File: src/rtl/baseaddr_rd_select.sv
// baseaddr_rd_select: read-side buffer selector for the 5-buffer VDMA ring.
// Claims the newest completed write buffer on each read frame start.
//
// Ports:
//   rclk             single clock, rising edge
//   rrst             synchronous active-high reset
//   enable           gates rd_vs / rd_hs edge detection
//   rd_vs, rd_hs     read sync levels, already in the rclk domain
//   last_next_point  one-hot newest completed write buffer
//   wr_current_point one-hot buffer the writer currently owns
//   rd_curr_point    one-hot buffer owned by this reader (0 = none)
//   frame_base       byte base address of the owned buffer
//   line_addr        start address of the current line
//   frame_start      pulse when frame_base / line_addr reload
//   frame_repeat     pulse when no new buffer was claimed
//   sel_err          pulse when last_next_point was not one-hot
module baseaddr_rd_select #(
   parameter int                ADDR_W      = 32,
   parameter logic [ADDR_W-1:0] BASE_ADDR   = 32'h0000_0000,
   parameter logic [ADDR_W-1:0] FRAME_BYTES = 32'h0080_0000,
   parameter logic [ADDR_W-1:0] LINE_BYTES  = 32'h0000_1000
) (
   input  logic              rclk,
   input  logic              rrst,
   input  logic              enable,
   input  logic              rd_vs,
   input  logic              rd_hs,
   input  logic [4:0]        last_next_point,
   input  logic [4:0]        wr_current_point,
   output logic [4:0]        rd_curr_point,
   output logic [ADDR_W-1:0] frame_base,
   output logic [ADDR_W-1:0] line_addr,
   output logic              frame_start,
   output logic              frame_repeat,
   output logic              sel_err
);

   // gated sync levels and edge detectors
   logic vs_gated;
   logic hs_gated;
   logic vs_q;
   logic hs_q;
   logic vs_rise;
   logic hs_rise;

   // pipeline flags between detection, selection and reload
   logic sel_pend;
   logic reload_pend;
   logic step_pend;

   // candidate / writer snapshot taken in the vs_rise cycle
   logic [4:0] cand_q;
   logic [4:0] wr_q;

   logic              cand_ok;
   logic              cand_busy;
   logic [2:0]        idx;
   logic [ADDR_W-1:0] next_base;

   assign vs_gated = rd_vs & enable;
   assign hs_gated = rd_hs & enable;

   // exactly one bit set: nonzero and clearing the lowest bit leaves zero
   assign cand_ok   = (cand_q != 5'd0) &&
                      ((cand_q & (cand_q - 5'd1)) == 5'd0);
   assign cand_busy = |(cand_q & wr_q);

   always_comb begin
      idx = 3'd0;
      case (rd_curr_point)
         5'b00001: idx = 3'd0;
         5'b00010: idx = 3'd1;
         5'b00100: idx = 3'd2;
         5'b01000: idx = 3'd3;
         5'b10000: idx = 3'd4;
         default:  idx = 3'd0;
      endcase
   end

   // wraps modulo 2^ADDR_W by construction
   assign next_base = BASE_ADDR + (ADDR_W'(idx) * FRAME_BYTES);

   // edge detection
   always_ff @(posedge rclk) begin
      if (rrst) begin
         vs_q    <= 1'b0;
         hs_q    <= 1'b0;
         vs_rise <= 1'b0;
         hs_rise <= 1'b0;
      end else begin
         vs_q    <= vs_gated;
         hs_q    <= hs_gated;
         vs_rise <= vs_gated & ~vs_q;
         hs_rise <= hs_gated & ~hs_q;
      end
   end

   // candidate capture stage
   always_ff @(posedge rclk) begin
      if (rrst) begin
         sel_pend  <= 1'b0;
         step_pend <= 1'b0;
         cand_q    <= 5'd0;
         wr_q      <= 5'd0;
      end else begin
         sel_pend  <= vs_rise;
         step_pend <= hs_rise;
         if (vs_rise) begin
            cand_q <= last_next_point;
            wr_q   <= wr_current_point;
         end
      end
   end

   // buffer selection
   always_ff @(posedge rclk) begin
      if (rrst) begin
         rd_curr_point <= 5'd0;
         frame_repeat  <= 1'b0;
         sel_err       <= 1'b0;
         reload_pend   <= 1'b0;
      end else begin
         frame_repeat <= 1'b0;
         sel_err      <= 1'b0;
         reload_pend  <= sel_pend;
         if (sel_pend) begin
            if (!cand_ok) begin
               sel_err      <= 1'b1;
               frame_repeat <= 1'b1;
            end else if (cand_busy) begin
               frame_repeat <= 1'b1;
            end else if (cand_q == rd_curr_point) begin
               frame_repeat <= 1'b1;
            end else begin
               rd_curr_point <= cand_q;
            end
         end
      end
   end

   // address generation: a frame reload overrides a same-cycle line step
   always_ff @(posedge rclk) begin
      if (rrst) begin
         frame_base  <= BASE_ADDR;
         line_addr   <= BASE_ADDR;
         frame_start <= 1'b0;
      end else begin
         frame_start <= 1'b0;
         if (reload_pend) begin
            frame_base  <= next_base;
            line_addr   <= next_base;
            frame_start <= 1'b1;
         end else if (step_pend) begin
            line_addr <= line_addr + LINE_BYTES;
         end
      end
   end

endmodule

File: config.mk
export PLATFORM = asap7
export DESIGN_NAME = baseaddr_rd_select
export DESIGN_NICKNAME = d
export VERILOG_FILES = /design/src/rtl/baseaddr_rd_select.sv
export SDC_FILE = /design/constraint.sdc
export NUM_CORES = 1
export LEC_CHECK = 0
export BUFFER_PORTS_ARGS = -buffer_cell BUFx4_ASAP7_75t_R
export CAP_MARGIN = 20
export CORE_MARGIN = 1
export CORE_UTILIZATION = 33
export CORNER = BC
export CTS_BUF_LIST = BUFx4_ASAP7_75t_R
export DETAILED_ROUTE_END_ITERATION = 12
export SLEW_MARGIN = 10
export SYNTH_ARGS = -nofsm -noshare
export SYNTH_HDL_FRONTEND = slang
export SYNTH_SLANG_ARGS = --single-unit
export TNS_END_PERCENT = 20
File: constraint.sdc
# times in ps, capacitances in fF
create_clock -name rclk -period 230 [get_ports rclk]
set_input_delay 11.5 -clock rclk [delete_from_list [all_inputs] [get_ports rclk]]
set_output_delay 11.5 -clock rclk [all_outputs]
set_load 0.5 [all_outputs]
==> results.txt <==
The run finished with clean final reports. At the worst endpoint, the required time is 267 ps. Summing all flip-flop and latch instances after layout gives 14.0 um2. The tightest min-delay check is of the input pin to flip-flop type.

The power density relative to cell area works out to 13,500 nW/um2. Along the worst path, the maximum fanout reaches 5. Measured along the x axis, the die boundary spans 12.1 um. Summing the sequential cell areas from Yosys gives 41.6% of the chip area.

The transition time of the tightest slew-check pin is 128 ps, and the number of port buffers is 45. The count of nets left with antenna violations once routing finished came out at 0. The via count of the first global-routing pass is 2,189, and the net total in the final layout is 356. The number of DRC violations after detailed-routing iteration 0 came out at 54. The root cell of the clock tree is BUFx4.

The run gives 33.7 um2 as the post-synthesis cell area. The layout has 529 filler cells. The vertical extent of the die came out at 12.1 um. The delay of the slowest cell on the worst path works out to 50 ps.

The die covers 146 um2. The internal portion of the total power is 0.419 mW. The logs give 25.8 nW for the static leakage and 0 for the final number of setup-violating endpoints. The count of synthesis-stage warnings from yosys was 1; the global-route M2 utilization was 10.1%. For this run, design rule violations remaining after detail routing come to 0. The share of synthesized registers carrying an async set or reset was 0%; the initial standard-cell utilization of the core was 33.5%. Adding up every negative setup slack in the final design gives 0 ps. The minimum setup slack among reg-to-reg paths was 21 ps. Walking the worst path, the cells encountered are OR5x1, OR3x2, OR3x2, OR3x1, NAND2x1, AND3x2. The run gives 0 as the final number of hold-violating endpoints. Global routing consumed, on the M4 layer, 2.59% of the routing resources.

The clock edge transition at the registers on the reported setup and hold paths is 22 ps. The logs give 246 ps for the arrival time at the worst endpoint and 30.8% for the relative contribution of the clock network to total power. The maximum number of pins on one net before global-route repair is 23, and the wire length reported by the detailed router is 583 um. The worst pin sits at a relative slew slack of 59.9%.

STA classifies the critical path startpoint as a flip-flop. The count of standard-cell rows is 37, and the number of sinks on the clock net is 48. Total CTS buffers: 5.

The clock period minus worst slack came out at 209 ps. The most critical setup path has its startpoint at line_addr[13]$_SDFFE_PP0P_. Core outline area: 100 um2. The worst setup path endpoint is line_addr[27]$_SDFFE_PP0P_. The worst register-to-register path begins at line_addr[13]$_SDFFE_PP0P_.

The antenna diode instance count was 0. The number of gates resized after CTS was 0. The final critical path takes up 90.7% of the cycle. Once layout is complete, the utilization of the core stands at 40.9%. After synthesis, the netlist uses 29 different library cells.

STA classifies the critical path endpoint as a flip-flop. The tools report the count of vias placed by the detailed router as 2,213. TritonCTS built the clock tree. The run gives 14.1 um2 as the area taken by multi-input logic gates.

A synthesized cell averages 0.122 um2. After synthesis, the cell types taking the most area are DFFHQNx1 42%, BUFx2 11%, OA211x2 5.9%, INVx1 5.2%, NAND2x1 5.2%. The run gives 4.79 GHz as the timing-limited maximum frequency. In this run switching power makes up 24.2% of total power. After detailed routing, the average wire length per cell comes to 1.40 um. The run gives 44 ps as the clock latency of the later-clocked register in the worst-skew pair. The worst-case reg-to-reg path depth came out at 6. The path length in cells of the critical path was 6; the top cell type's share of synthesized area was 41.6%. The H-tree depth was 2; the via density per instance was 5.32. Setup repair after global routing left no endpoint under its margin. The first global-routing pass estimated 963 um of wire. The total overflow left after global routing is 0.

The tools report the weighted congestion at the end of routability-driven global placement as 0.518. The global routing usage on M3 is 9.47%. The layout-stage area growth over the synthesis result was 22.0%. Of the total power, registers draw 59.3%. For the setup clock skew after layout, the log shows 3.44 ps.

The tools report the part of the power in combinational logic as 9.9%. Across every metal layer, demand over resource in global routing totals 4.93%. The predominant post-synthesis flop cell was DFFHQNx1.

For the first-pass detailed-route iteration total, the log shows 3. The flop and latch count out of synthesis came out at 48. In this run the critical register-to-register path is captured at line_addr[27]$_SDFFE_PP0P_. Post-CTS timing repair inserted 0 buffers for setup.

IR analysis of the VDD net gives a maximum drop of 3400 uV. The longest clock path from root to sink contains 2 buffers. By instance count, the cell type seen most on the critical path is OR3x2. For this design the total switching power over the nets is 0.134 mW.

The cell type of the slowest stage on the worst timing path is DFFHQNx1. Of the cells placed in the final design, the portion with a size suffix greater than 1 is 39.8%. The biggest area contributor in the post-synthesis netlist is DFFHQNx1. The number of max-slew violations in the final report is 0, and the synthesized netlist cell count is 275. The critical path contains buffers and inverters numbering 0 combined. Pin placement for this block handled 87 I/O pins. For the hold-fix buffer count after cts, the log shows 18. Across the run, the number of max-cap violations was 0. Critical path class: flip-flop to flip-flop. The cell class contributing the biggest share of worst-path delay was simple AND/OR/NAND/NOR gates. The HPWL after detailed placement is 459 um. After global routing, the most crowded layer is M2.
-- power groups by stage --
stage	registers [mW]	logic (mW)	clock network (mW)
2_1_floorplan	0.337	0.0536	0
3_3_place_gp	0.341	0.0477	0
3_5_place_dp	0.341	0.0477	0
4_1_cts	0.328	0.0544	0.174
5_1_grt	0.328	0.0581	0.183
6_report	0.328	0.0548	0.170
-- logic make-up (layout without fill, tap and decap cells) --
kind of cell              after synthesis  count (layout)  share of synthesized area (%)
xor gates and xnor gates               13              13                           6.24
DFF                                    48              48                           41.6
other                                   1              41                          0.130
and+or+nand+nor                        92              92                           25.2
buffers and inverters                  91             118                           16.5
AOI/OAI and AO/OA                      30              30                           10.4
-- cells in the final DEF (no fill, tap or decap) --
cell type / count
AND2x2: 12
AND3x1: 17
AND3x2: 3
AND4x1: 1
AND5x1: 2
AO21x1: 3
AO32x1: 1
BUFx2: 18
BUFx3: 7
BUFx4: 51
DFFHQNx1: 48
INVx1: 40
INVx2: 1
INVx4: 1
NAND2x1: 20
NOR2x1: 6
NOR3x1: 1
OA211x2: 17
OA21x2: 1
OA222x2: 1
OA22x2: 1
OAI21x1: 6
OR2x2: 7
OR3x1: 12
OR3x2: 3
OR4x1: 2
OR4x2: 1
OR5x1: 5
TIELOx1: 41
XNOR2x1: 1
XNOR2x2: 4
XOR2x2: 8
-- through the flow --
step	power, mW	worst slack [ps]	hold slack, ps	cells	area (um2)
floorplan	0.391	22.0	11.9	315	35.4
global placement	0.388	19.4	28.8	390	39.0
detailed placement	0.388	17.7	28.9	390	39.0
CTS	0.557	21.0	2.41	416	41.0
global route	0.569	15.9	0.903	416	41.0
finish	0.553	21.3	2.39	416	41.0
-- per-layer routing --
metal	wire length, um	part of all wire, %
M2	224	38
M6	0	0
M7	0	0
M5	36	6.2
M3	266	46
M4	57	9.8
-- worst min-delay path by stage --
| stage | startpoint | end | cells past startpoint |
|---|---|---|---|
| after detailed placement | rrst | step_pend$_SDFF_PP0_ | 2 |
| after global placement | rrst | step_pend$_SDFF_PP0_ | 2 |
| final | last_next_point[1] | cand_q[1]$_SDFFE_PP0P_ | 3 |
| after global routing | wr_current_point[3] | wr_q[3]$_SDFFE_PP0P_ | 3 |
| after CTS | wr_current_point[3] | wr_q[3]$_SDFFE_PP0P_ | 3 |
| after floorplan | rd_hs | hs_q$_SDFF_PP0_ | 1 |
-- synthesized netlist by cell type (all sizes together), types with 2 or more instances --
master  number
BUF         51
DFFHQN      48
INV         40
AND3        20
NAND2       20
OA211       17
OR3         15
AND2        12
XOR2         8
OR2          7
NOR2         6
OAI21        6
OR5          5
XNOR2        5
AO21         3
OR4          3
AND5         2
-- layout make-up --
| class | instances | area share (%) |
|---|---|---|
| Clock buffer | 6 | 1.49 |
| Clock inverter | 2 | 0.355 |
| Inverter | 40 | 4.26 |
| Multi-Input combinational cell | 135 | 34.3 |
| Sequential cell | 48 | 34.1 |
| Tap cell | 74 | 5.26 |
| Tie cell | 41 | 4.37 |
| Timing Repair Buffer | 70 | 15.9 |
-- tightest hold or removal path, delay by kind of cell --
kind	cells	cell delay, ps
buffers and inverters	2	27
AOI/OAI and AO/OA	1	21
-- registers in the layout, summed over array words and instances, names as in the netlist, 3 cells and up --
register       flops
line_addr         20
cand_q             5
rd_curr_point      5
wr_q               5
frame_base         3
No activity file was read; power rests on OpenSTA's default activity.
